`src/rtl/fft_bfly_sched_64.sv`:
```
`default_nettype none
// ============================================================================
// Module      : fft_bfly_sched_64
// Description : Butterfly sequencer for an in-place radix-2 DIT FFT.
//               Walks LOG2N stages of N/2 butterflies. For each butterfly it
//               presents the two sample-RAM operand addresses and the
//               twiddle-ROM index on a valid/ready interface. A programmable
//               idle gap between stages lets the datapath finish writing
//               stage s back before stage s+1 starts reading.
// Ports       : clk, rst          clock, synchronous active-high reset
//               start, abort      begin a transform / return to IDLE at once
//               busy, done        RUN/DRAIN/DONE indicator, end-of-run pulse
//               bfly_valid/ready  descriptor handshake
//               stage, addr_a, addr_b, tw_addr, last  butterfly descriptor
// Revision    : 1.0  initial release
// ============================================================================
module fft_bfly_sched_64 #(
   parameter int N         = 64,
   parameter int LOG2N     = 6,
   parameter int STAGE_GAP = 4
) (
   input  logic             clk,
   input  logic             rst,
   input  logic             start,
   input  logic             abort,
   output logic             busy,
   output logic             done,
   output logic             bfly_valid,
   input  logic             bfly_ready,
   output logic [2:0]       stage,
   output logic [LOG2N-1:0] addr_a,
   output logic [LOG2N-1:0] addr_b,
   output logic [LOG2N-2:0] tw_addr,
   output logic             last
);

   localparam int KW       = LOG2N - 1;
   localparam int GW       = (STAGE_GAP > 1) ? $clog2(STAGE_GAP) : 1;
   localparam int GAP_LAST = (STAGE_GAP > 0) ? STAGE_GAP - 1 : 0;

   typedef enum logic [1:0] {
      IDLE  = 2'd0,
      RUN   = 2'd1,
      DRAIN = 2'd2,
      DONE  = 2'd3
   } state_t;

   state_t          state_r, state_n;
   logic [2:0]      stage_r, stage_n;
   logic [KW-1:0]   k_r, k_n;
   logic [GW-1:0]   gap_r, gap_n;

   logic            hs;
   logic            k_last;
   logic            s_last;

   assign hs     = (state_r == RUN) & bfly_ready;
   assign k_last = (k_r == KW'(N/2 - 1));
   assign s_last = (stage_r == 3'(LOG2N - 1));

   // ---------------------------------------------------------------------
   // State and counter registers
   // ---------------------------------------------------------------------
   always_ff @(posedge clk) begin
      if (rst) begin
         state_r <= IDLE;
         stage_r <= '0;
         k_r     <= '0;
         gap_r   <= '0;
      end else begin
         state_r <= state_n;
         stage_r <= stage_n;
         k_r     <= k_n;
         gap_r   <= gap_n;
      end
   end

   // ---------------------------------------------------------------------
   // Next-state logic
   // ---------------------------------------------------------------------
   always_comb begin
      state_n = state_r;
      stage_n = stage_r;
      k_n     = k_r;
      gap_n   = gap_r;
      case (state_r)
         IDLE: begin
            if (start) begin
               state_n = RUN;
               stage_n = '0;
               k_n     = '0;
            end
         end
         RUN: begin
            if (hs) begin
               if (k_last) begin
                  k_n = '0;
                  if (s_last) begin
                     state_n = DONE;
                     stage_n = '0;
                  end else begin
                     stage_n = stage_r + 3'd1;
                     gap_n   = '0;
                     // With no gap the next stage follows without a bubble.
                     state_n = (STAGE_GAP > 0) ? DRAIN : RUN;
                  end
               end else begin
                  k_n = k_r + KW'(1);
               end
            end
         end
         DRAIN: begin
            if (gap_r == GW'(GAP_LAST)) begin
               state_n = RUN;
               gap_n   = '0;
            end else begin
               gap_n = gap_r + GW'(1);
            end
         end
         DONE: begin
            // start is deliberately ignored here
            state_n = IDLE;
         end
         default: state_n = IDLE;
      endcase
      // abort overrides everything, including a same-cycle start
      if (abort) begin
         state_n = IDLE;
         stage_n = '0;
         k_n     = '0;
         gap_n   = '0;
      end
   end

   // ---------------------------------------------------------------------
   // Descriptor decode from the registered (stage, k) pair.
   // Splitting k at bit s and inserting a zero there gives addr_a; the
   // lower leg sits exactly half above it. The twiddle index is the
   // in-group position scaled to the N/2 ROM.
   // ---------------------------------------------------------------------
   logic [LOG2N-1:0] kx, half, mask, a_calc, b_calc;
   logic [KW-1:0]    pos, tw_calc;

   always_comb begin
      kx      = {1'b0, k_r};
      half    = LOG2N'(1) << stage_r;
      mask    = half - LOG2N'(1);
      a_calc  = ((kx & ~mask) << 1) | (kx & mask);
      b_calc  = a_calc + half;
      pos     = k_r & mask[KW-1:0];
      tw_calc = pos << (3'(LOG2N - 1) - stage_r);
   end

   assign bfly_valid = (state_r == RUN);
   assign busy       = (state_r != IDLE);
   assign done       = (state_r == DONE);
   assign stage      = stage_r;
   // Addresses read as zero whenever no descriptor is offered.
   assign addr_a     = bfly_valid ? a_calc  : '0;
   assign addr_b     = bfly_valid ? b_calc  : '0;
   assign tw_addr    = bfly_valid ? tw_calc : '0;
   assign last       = bfly_valid & s_last & k_last;

endmodule
`default_nettype wire

```
`config.mk`:
```
export PLATFORM = asap7
export DESIGN_NAME = fft_bfly_sched_64
export DESIGN_NICKNAME = d
export VERILOG_FILES = /design/src/rtl/fft_bfly_sched_64.sv
export SDC_FILE = /design/constraint.sdc
export NUM_CORES = 1
export LEC_CHECK = 0
export BUFFER_PORTS_ARGS = -buffer_cell BUFx2_ASAP7_75t_R
export CORE_MARGIN = 1
export CORE_UTILIZATION = 25
export CORNER = TC
export DETAILED_ROUTE_END_ITERATION = 12
export PLACE_DENSITY = 0.41
export SKIP_CTS_REPAIR_TIMING = 1
export SLEW_MARGIN = 40
export SYNTH_ARGS = -nofsm -noshare
export SYNTH_HDL_FRONTEND = slang
export SYNTH_SLANG_ARGS = --single-unit
export TNS_END_PERCENT = 5
```
`constraint.sdc`:
```
# times in ps, capacitances in fF
create_clock -name clk -period 390 [get_ports clk]
set_input_delay 58.5 -clock clk [delete_from_list [all_inputs] [get_ports clk]]
set_output_delay 58.5 -clock clk [all_outputs]
set_load 5 [all_outputs]
```
After elaboration in Yosys (flattened, before gate mapping)
Cells that the tools add are included.
Storage, ports and cells
  word-level logic and storage cells: 63
  register bits: 12
  bits of input ports: 5
  output and inout bits: 24
Operators by class
  shift-type cells: 2
  muxes and demuxes: 23
  $add $sub $neg: 6
  reductions and logical operators: 9
  eq/ne operators: 11
  bitwise logic cells: 8
Operators by type and width (number)
  5-bit 2-to-1 mux: 4
  2-bit 2-to-1 mux: 8
  3-bit 2-to-1 mux: 4
  6-bit 2-to-1 mux: 2
  4-bit AND reduction: 3
  5-bit AND: 2
  5-bit one-hot mux with 2 select lines: 1
  2-bit one-hot mux with 4 select lines: 1
  6-bit adder: 1
  5-bit by 6-bit AND with 6-bit output: 1
  2-bit equality test (second input constant): 3
  2-bit != test (second input constant): 3
  6-bit bitwise OR: 1
  3-bit one-hot mux with 2 select lines: 1
  2-bit nonzero test: 3
  1-bit by 3-bit << shifter with 6-bit output (first input constant): 1
  6-bit by 1-bit subtractor with 6-bit output (second input constant): 1
  5-bit by 1-bit adder with 5-bit output (second input constant): 1
  5-bit equality test (second input constant): 1
  5-bit inverter: 1
  5-bit by 3-bit << shifter with 5-bit output: 1
  2-bit by 1-bit != test with 1-bit output (second input constant): 2
  2-bit one-hot mux with 2 select lines: 1
  3-bit by 1-bit adder with 3-bit output (second input constant): 1
  9 further kinds: 11

Logic depth before layout (Yosys ltp)
Gate-level depths: netlist of run 1.
  word-level depth: 7
  mapped depth: 6
  depth with buffers taken out: 4

Worst setup path before layout of run 1
Ideal clock, no wire load.
  path kind: reg2out
  from: register state_r[0]
  to: output port addr_b[5]
  arrival: 229.8 ps
  data required time: 331.5 ps
  cell stages (with the launch flop): 6
  buffers on the path: 1
  slack: 101.7 ps
  cells stage by stage: DFFHQNx1 -> INVx1 -> AND2x2 -> OA211x2 -> BUFx2 -> OR2x2
On the way
  word-level cells in the longest chain between the ends: 2
Ends and longest elaborated chain
  start: declaration: line 48  | state_t state_r, state_n;
  start signal: assignment: line 71  | state_r <= state_n;
  2-bit by 1-bit equality test with 1-bit output: line 154  | assign bfly_valid = (state_r == RUN);
  6-bit 2-to-1 mux: line 160  | assign addr_b = bfly_valid ? b_calc : '0;
  end: declaration: line 32  | output logic [LOG2N-1:0] addr_b,
No other way between the ends.

Worst setup path after layout of run 1
  from: register stage_r[0] (netlist: stage[0])
  to: output port addr_b[5]
On the way
  word-level cells in the longest chain between the ends: 7
  elaborated cells on any way between the ends: 8
  those cells by class: add/sub (2); shift (1); mux (1); bitwise (4)
Ends and longest elaborated chain
  start: declaration: line 49  | logic [2:0] stage_r, stage_n;
  start signal: assignment: line 72  | stage_r <= stage_n;
  1-bit by 3-bit << shifter with 6-bit output *: line 146  | half = LOG2N'(1) << stage_r;
  6-bit by 1-bit subtractor with 6-bit output: line 147  | mask = half - LOG2N'(1);
  5-bit inverter: line 148  | a_calc = ((kx & ~mask) << 1) | (kx & mask);
  5-bit AND: line 148
  6-bit bitwise OR: line 148
  6-bit adder *: line 149  | b_calc = a_calc + half;
  6-bit 2-to-1 mux *: line 160
Every way passes the cells marked *; elsewhere a longest branch is shown, timed or not.

==> flow_summary_export.csv, run 1 <==
group,metric,value,unit
worst_hold_path,hold_path.class,"flop to flop",
pwr,power_switching,21.9,uW
floorplanning,core_area,61.7,sq um
sta,relSlewSlack,57.8,%
placed_design,dp_hpwl,301,microns
critical_path,cp.required,332,ps
sta,worst_pin_slew,135,ps
global_routing,grt_overflow_total,0,
global_routing,grt_max_degree,19,
global_routing,grt_pass1_vias,1293,
pwr,seqPwrFrac,48.7,%
routing,vias,1311,
routing,drt_iter0_drc,18,
routing,viasPerCell,5.88,
critical_path,cpMaxStageDelayCell,"DFFHQNx1",
synth,syn_area_per_cell,0.112,sq um
routing,drc,0,
worst_hold_path,whs_endpoint,"k_r[4]",
critical_path,path_cells,"INVx2 -> AND5x1 -> OR2x2 -> BUFx2",
pwr,pwr-share-clk,33.9,%
clocking,clk_pin_slew_worst_paths,26,ps
pwr,p_int,54.2,uW
run_status,status,"finished clean",
sta,finalSetupViolations,0,
sta,maxSlewViolCount,0,
floorplanning,die_h,9.94,microns
critical_path,slowest_delay,105,ps
placed_design,place_congestion,0.511,
synth,syn_inst,141,
sta,tns,0,ps
sta,fin_crit,362,ps
floorplanning,rows,29,
synth,ys_seq_area_share,22.2,%
routing,firstDrtPassIters,4,
routing,postRouteAntennaNets,0,
global_routing,grt_pass1_wl,618,microns
floorplanning,ios,29,
sta,clock.fmax,2760,MHz
clocking,clk-insertion-delay-late,42,ps
synth,synth.area.top_cells,"DFFHQNx1, OA211x2, AND2x2",
clocking,ctsRootBufferMaster,"BUFx2",
worst_hold_path,hp-start,"k_r[4]",
clocking,clock_path_buffers,2,
floorplanning,die_w,9.94,microns
pwr,vdd_drop_max,0.00100,V
critical_path,critical_path_class,"flop to output pin",
layout,nNetsFinal,171,
synth,syn_nets,146,
pwr,powerDensity,3960,nW/um^2
synth,synth.distinct_cells,28,
pwr,power_leakage,19.5,nW
placed_design,portBuffers,28,
synth,yosysWarnings,1,
pwr,fin_total_pwr,76.1,uW
global_routing,grt.total_usage,4.77,%
critical_path,r2r_cells,4,
critical_path,reg2reg_from,"stage[0]",
sta,whs,61.0,ps
sta,clock_skew,2.99,ps
synth,yosysTopAreaCell,"DFFHQNx1",
critical_path,cp_max_fo,16,
clocking,cts.sinks,12,
critical_path,worstSetupEndpointType,"output pin",
routing,routed_wl,374,microns
placed_design,place_area,18.9,sq um
layout,areaGrowthSynthToFinish,21.9,%
floorplanning,initial_utilization,25.6,%
layout,antenna_cells,0,
critical_path,r2r_slack,108,ps
clocking,htreeDepth,1,
layout,final_cell_area,19.2,sq um
layout,drive_gt1_share,48.5,%
sta,finalCritPeriodShare,92.9,%
floorplanning,die_area,98.9,sq um
synth,ys_ff_latch,12,
sta,rsz0062_at_grt,"no",
clocking,cts_tree,"done",
run,cap_violations,0,
sta,finalHoldViolCount,0,
routing,wl_per_cell,1.68,microns
worst_hold_path,min_delay_path_depth,1,
clocking,cts_buffers,3,
critical_path,r2r-end,"gap_r[1]",
synth,synth_top_cell_area_share,22.2,%
pwr,p_comb_share,17.5,%
critical_path,start_kind,"flop",
pwr,p_sw_share,28.8,%
critical_path,critPathArrivalTime,304,ps
synth,syn_area,15.8,sq um
-- how the worst max path moves through the flow --
stage / end / cells after the start / from
floorplan: addr_b[5] / 5 / state_r[0]
finish: addr_b[5] / 4 / stage[0]
global placement: addr_b[5] / 4 / stage[0]
global route: addr_b[5] / 4 / stage[0]
detailed placement: addr_b[5] / 4 / stage[0]
CTS: addr_b[5] / 4 / stage[0]
-- flip-flops by register name, summed over array words and instances, names as in the netlist --
name and count:
gap_r 2, k_r 5, stage 3, state_r 2
-- layout make-up --
cell class	instances	area [sq um]
repair buffers	32	2.39
clock buffers	4	0.335
fillers	334	42.5
multi-input cells	103	10.7
well taps	58	1.69
inverters	14	0.642
flip-flops and latches	12	3.50
-- power by group through the flow --
stage	registers (mW)	logic [mW]	clock network, mW
floorplan	0.0386	0.0107	0
global placement	0.0386	0.0134	0
detailed placement	0.0386	0.0133	0
CTS	0.0370	0.0134	0.0262
global route	0.0370	0.0140	0.0270
finish	0.0370	0.0133	0.0258
-- per-stage QoR --
stage          utilization (%)  instances  setup slack [ps]
2_1_floorplan                -        141               102
3_3_place_gp              30.6        219              78.7
6_report                  31.2        223              27.7
3_5_place_dp              30.6        219              75.0
4_1_cts                   31.2        223              25.9
5_1_grt                   31.2        223              15.0
-- kinds of logic (layout without fill, tap and decap cells) --
kind of cell | Yosys count | in the layout | share of synthesized area, %
DFF | 12 | 12 | 22.2
AOI/OAI and AO/OA | 45 | 45 | 33.2
buffers and inverters | 26 | 50 | 10.2
and+or+nand+nor | 58 | 58 | 34.5
-- cells in the final DEF (no fill, tap or decap), drive strengths merged, types with 5 or more instances in the layout --
| cell type | netlist | final |
|---|---|---|
| NAND2 | 10 | 10 |
| AND3 | 12 | 12 |
| AO21 | 11 | 11 |
| OR2 | 5 | 5 |
| DFFHQN | 12 | 12 |
| OA21 | 6 | 6 |
| INV | 14 | 14 |
| OA211 | 14 | 14 |
| NOR2 | 6 | 6 |
| BUF | 12 | 36 |
| AND2 | 13 | 13 |
-- synthesized netlist by cell type --
master and n:
AND4x1 3, BUFx2 10, OAI22x1 1, OR2x2 5
AND3x1 11, AND2x2 13, INVx1 12, AO221x1 1
BUFx3 1, OA211x2 14, INVx2 2, NAND3x1 3
DFFHQNx1 12, AND3x2 1, NAND2x1 10, OA21x2 6
AO21x1 11, OAI21x1 3, AO31x2 2, OR4x1 2
BUFx6f 1, AND5x1 1, OR5x1 1, OA31x2 1
OR3x1 2, AOI21x1 3, NOR2x1 6, AO32x1 3
-- metal layers --
layer	part of all wire [%]	wire (microns)	vias to the layer above	GRT usage (%)
M5	1.6	6	0	1.29
M1	-	-	548	-
M7	0	0	-	0
M4	8.3	31	5	1.78
M2	42	158	706	10.2
M6	0	0	0	0
M3	48	178	52	9.75
-- worst max-delay path: cells and delay by family (launching register included) --
kind          cells  cell delay (ps)
buf+inv           2               65
simple gates      2               91
flops             1              105
Note: power is estimated with default switching activity, not from simulation.
==> inputs of run 2 (changes only) <==
Settings changed: CORE_ASPECT_RATIO set to 1.25, HOLD_SLACK_MARGIN set to 8.0.
==> run 2 against run 1 <==
Net effect:
- sequential power is essentially flat
- worst hold slack worse by 1.0 ps
- cell count grew 2.7%
- routed wire length increased by 0.53%
- clock skew up 0.11 ps
- die area increased by 0.21%
- flip-flop and latch count unchanged
- largest cell class unchanged
==> flow_summary_export.csv, run 2 (same netlist as run 1, synthesis figures left out) <==
group,metric,value,unit
clocking,clk-insertion-delay-late,42,ps
pwr,powerDensity,3920,nW/um^2
critical_path,start_kind,"flop",
floorplanning,die_w,9.11,microns
clocking,htreeDepth,1,
placed_design,place_area,19.1,sq um
sta,rsz0062_at_grt,"no",
clocking,cts_buffers,3,
layout,nFillCells,342,
clocking,cts.sinks,12,
sta,fin_ws,27.2,ps
sta,worst_pin_slew,120,ps
pwr,p_sw_share,28.7,%
sta,clock.fmax,2760,MHz
critical_path,cp.required,332,ps
pwr,seqPwrFrac,48.7,%
layout,largest_reg_flops,5,
routing,drc,0,
pwr,power_switching,21.8,uW
global_routing,grt_pass1_vias,1303,
layout,antenna_cells,0,
layout,drive_gt1_share,48.5,%
critical_path,critPathArrivalTime,304,ps
pwr,vdd_drop_max,0.000935,V
critical_path,setup.worst_path.start,"stage[2]",
sta,finalSetupViolations,0,
clocking,cts_tree,"done",
routing,wl_per_cell,1.64,microns
layout,regMostFlops,"k_r",
pwr,power_leakage,19.5,nW
clocking,ctsRootBufferMaster,"BUFx2",
routing,postRouteAntennaNets,0,
layout,mostFrequentLayoutCells,"BUFx2, OA211x2, AND2x2",
clocking,clock_path_buffers,2,
floorplanning,core_area,61.1,sq um
global_routing,grt_max_degree,19,
placed_design,pre_cts_ws,78.2,ps
sta,finalHoldViolCount,0,
floorplanning,initial_utilization,25.8,%
sta,relSlewSlack,62.4,%
run,cap_violations,0,
critical_path,critical_path_class,"flop to output pin",
sta,clock_skew,3.10,ps
routing,viasPerCell,5.91,
pwr,pwr-share-clk,33.8,%
routing,firstDrtPassIters,2,
floorplanning,ios,29,
layout,areaGrowthSynthToFinish,23.0,%
global_routing,grt_overflow_total,0,
routing,drt_iter0_drc,13,
routing,vias,1353,
sta,tns,0,ps
placed_design,dp.cells,225,
layout,nNetsFinal,171,
floorplanning,die_h,10.9,microns
placed_design,portBuffers,28,
critical_path,reg2reg_from,"stage[0]",
placed_design,place_congestion,0.534,
sta,finalCritPeriodShare,93.0,%
worst_hold_path,hold_path.class,"flop to flop",
worst_hold_path,hp-start,"k_r[4]",
floorplanning,die_area,99.1,sq um
routing,routed_wl,376,microns
clocking,clk_pin_slew_worst_paths,25,ps
sta,fin_crit,363,ps
placed_design,dp_hpwl,300,microns
pwr,p_comb_share,17.5,%
critical_path,worstSetupEndpointType,"output pin",
run_status,status,"finished clean",
worst_hold_path,min_delay_path_depth,1,
critical_path,r2r_cells,4,
global_routing,grt_pass1_wl,610,microns
critical_path,cp_max_fo,16,
floorplanning,rows,32,
global_routing,grt.total_usage,4.77,%
layout,fin_cells,229,
layout,final_cell_area,19.4,sq um
layout,final_common_cell,"BUFx2",
pwr,p_int,54.2,uW
sta,maxSlewViolCount,0,
==> run 2: final cells by class <==
type / count / area (sq um) / area share [%]
clock buffers: 4 / 0.335 / 1.73
inverters: 14 / 0.642 / 3.31
multi-input cells: 103 / 10.7 / 55.0
flip-flops and latches: 12 / 3.50 / 18.0
well taps: 64 / 1.87 / 9.62
repair buffers: 32 / 2.39 / 12.3
==> run 2: power groups by stage <==
| stage | clock network (mW) | registers (mW) | logic [mW] |
|---|---|---|---|
| after floorplan | 0 | 0.0386 | 0.0107 |
| after global placement | 0 | 0.0386 | 0.0134 |
| after detailed placement | 0 | 0.0386 | 0.0133 |
| after CTS | 0.0263 | 0.0370 | 0.0134 |
| after global routing | 0.0277 | 0.0370 | 0.0139 |
| final | 0.0257 | 0.0370 | 0.0133 |
==> run 2: through the flow <==
step	hold slack, ps	total power [mW]	util (%)
5_1_grt	63.2	0.0786	31.8
2_1_floorplan	56.3	0.0493	-
3_3_place_gp	59.9	0.0520	31.2
6_report	60.0	0.0760	31.8
3_5_place_dp	60.8	0.0519	31.2
4_1_cts	60.5	0.0766	31.8
==> run 2: worst paths after layout <==
| path | endpoint | slack [ps] |
|---|---|---|
| setup reg to reg | gap_r[1] | 114 |
| setup / recovery | tw_addr[2] | 27 |
| hold reg to reg | k_r[4] | 60 |
| hold / removal | k_r[4] | 60 |
==> run 2: metal layers <==
layer	up-vias	routed length [microns]	track usage, %
M1	548	-	-
M2	734	145	9.94
M3	59	189	10.0
M4	12	31	1.51
M5	0	10	1.55
M6	0	0	0
M7	-	0	0
==> run 2: worst max-delay path, stage by stage, from the launching register on <==
cell	delay, ps
DFFHQNx1	105
NAND2x1	33
OA211x2	47
AO32x1	31
AND2x2	20
BUFx2	27
==> inputs of run 3 (changes only) <==
Settings changed: BUFFER_PORTS_ARGS -buffer_cell BUFx2_ASAP7_75t_R to -buffer_cell BUFx4_ASAP7_75t_R, TNS_END_PERCENT 5 to not set.
==> run 3 against run 2 <==
Net effect:
- clock skew shrank 0.44 ps
- count of clock-buffer cells in the layout shrank 1
- first-iteration DRC count grew 110%
- core utilization grew 1.1 points
- flip-flop and latch count is the same
- sequential share of layout area shrank 0.63 points
- non-clock buffer count is the same
- routed wire length shrank 1.1%
- via count shrank 0.67%
- global-route usage is essentially flat
- register-to-register slack lost 8 ps
- largest power group unchanged
==> flow_summary_export.csv, run 3 (same netlist as run 1, synthesis figures left out) <==
group,metric,value,unit
sta,clock.fmax,2750,MHz
placed_design,portBuffers,28,
worst_hold_path,hp-start,"k_r[4]",
global_routing,grt_pass1_vias,1269,
routing,viasPerCell,5.89,
sta,rsz0062_at_grt,"no",
pwr,vdd_drop_max,0.000915,V
floorplanning,rows,32,
global_routing,grt_pass1_wl,599,microns
critical_path,cp_max_fo,16,
sta,clock_skew,2.65,ps
pwr,p_comb_share,20.0,%
sta,relSlewSlack,58.1,%
pwr,p_sw_share,29.1,%
critical_path,reg2reg_from,"stage[0]",
clocking,ctsRootBufferMaster,"BUFx2",
critical_path,critical_path_class,"flop to output pin",
worst_hold_path,hold_path.class,"flop to flop",
floorplanning,core_area,61.1,sq um
sta,maxSlewViolCount,0,
critical_path,cp.required,332,ps
layout,regMostFlops,"k_r",
floorplanning,ios,29,
sta,finalSetupViolations,0,
placed_design,place_area,19.9,sq um
clocking,clk-insertion-delay-late,41,ps
floorplanning,initial_utilization,25.8,%
global_routing,grt_overflow_total,0,
run,cap_violations,0,
layout,final_common_cell,"BUFx4",
sta,tns,0,ps
pwr,power_leakage,21.9,nW
routing,drt_iter0_drc,27,
layout,areaGrowthSynthToFinish,27.4,%
routing,wl_per_cell,1.63,microns
pwr,fin_total_pwr,71.2,uW
critical_path,worstSetupEndpointType,"output pin",
floorplanning,die_w,9.11,microns
sta,finalHoldViolCount,0,
sta,fin_crit,363,ps
routing,firstDrtPassIters,2,
layout,final_cell_area,20.1,sq um
global_routing,grt_max_degree,19,
floorplanning,die_area,99.1,sq um
sta,worst_pin_slew,134,ps
global_routing,grt.total_usage,4.73,%
clocking,cts_buffers,3,
placed_design,place_congestion,0.522,
clocking,clk_pin_slew_worst_paths,22,ps
pwr,seqPwrFrac,52.1,%
clocking,cts_tree,"done",
floorplanning,die_h,10.9,microns
sta,finalCritPeriodShare,93.1,%
critical_path,setup.worst_path.start,"stage[0]",
clocking,clock_path_buffers,2,
routing,routed_wl,372,microns
layout,mostFrequentLayoutCells,"BUFx4, OA211x2, AND2x2",
pwr,p_int,50.5,uW
layout,antenna_cells,0,
pwr,powerDensity,3540,nW/um^2
layout,drive_gt1_share,48.2,%
run_status,status,"finished clean",
routing,vias,1344,
critical_path,start_kind,"flop",
routing,postRouteAntennaNets,0,
pwr,power_switching,20.7,uW
layout,nNetsFinal,171,
critical_path,critPathArrivalTime,305,ps
clocking,cts.sinks,12,
pwr,pwr-share-clk,28.0,%
routing,drc,0,
layout,largest_reg_flops,5,
placed_design,dp_hpwl,301,microns
clocking,htreeDepth,1,
run 3: cell types whose count changed in the layout (fill, tap and decap cells not counted), sizes merged:
cell  delta
BUF      -1
run 3: through the flow:
step / hold WS (ps) / worst slack, ps / instances / utilization, %
CTS: 64.1 / 24.1 / 228 / 32.9
detailed placement: 64.5 / 72.8 / 225 / 32.5
global route: 66.3 / 10.5 / 228 / 32.9
floorplan: 56.3 / 102 / 141 / -
finish: 61.6 / 26.8 / 228 / 32.9
global placement: 63.8 / 75.4 / 225 / 32.5
run 3: path summary, 6_finish.rpt:
path / to / slack, ps / cells after the start
setup / recovery: addr_b[5] / 27 / 4
hold / removal: k_r[4] / 62 / 1
setup reg to reg: gap_r[1] / 107 / 4
hold reg to reg: k_r[4] / 62 / 1
run 3: area by class of cell:
| cell class | count | area, sq um |
|---|---|---|
| Fill cell | 326 | 41.0 |
| Clock buffer | 3 | 0.219 |
| Multi-Input combinational cell | 103 | 10.7 |
| Sequential cell | 12 | 3.50 |
| Inverter | 14 | 0.642 |
| Tap cell | 64 | 1.87 |
| Timing Repair Buffer | 32 | 3.21 |
run 3: worst max-delay path: stages (launching register included):
cell      delay [ps]
DFFHQNx1         104
INVx2             39
AND5x1            62
OR2x2             30
BUFx4             28
run 3: power groups by stage:
stage	Clock [mW]	Combinational [mW]	Sequential [mW]
floorplan	0	0.0107	0.0386
global placement	0	0.0143	0.0386
detailed placement	0	0.0143	0.0386
CTS	0.0206	0.0143	0.0370
global route	0.0219	0.0149	0.0370
finish	0.0199	0.0142	0.0371
run 3: routing by layer:
layer / vias to the layer above / wire length [microns] / track usage, %
M2: 728 / 140 / 9.86
M5: 0 / 6 / 1.09
M7: - / 0 / 0
M1: 547 / - / -
M6: 0 / 0 / 0
M4: 10 / 35 / 2.33
M3: 59 / 189 / 9.69
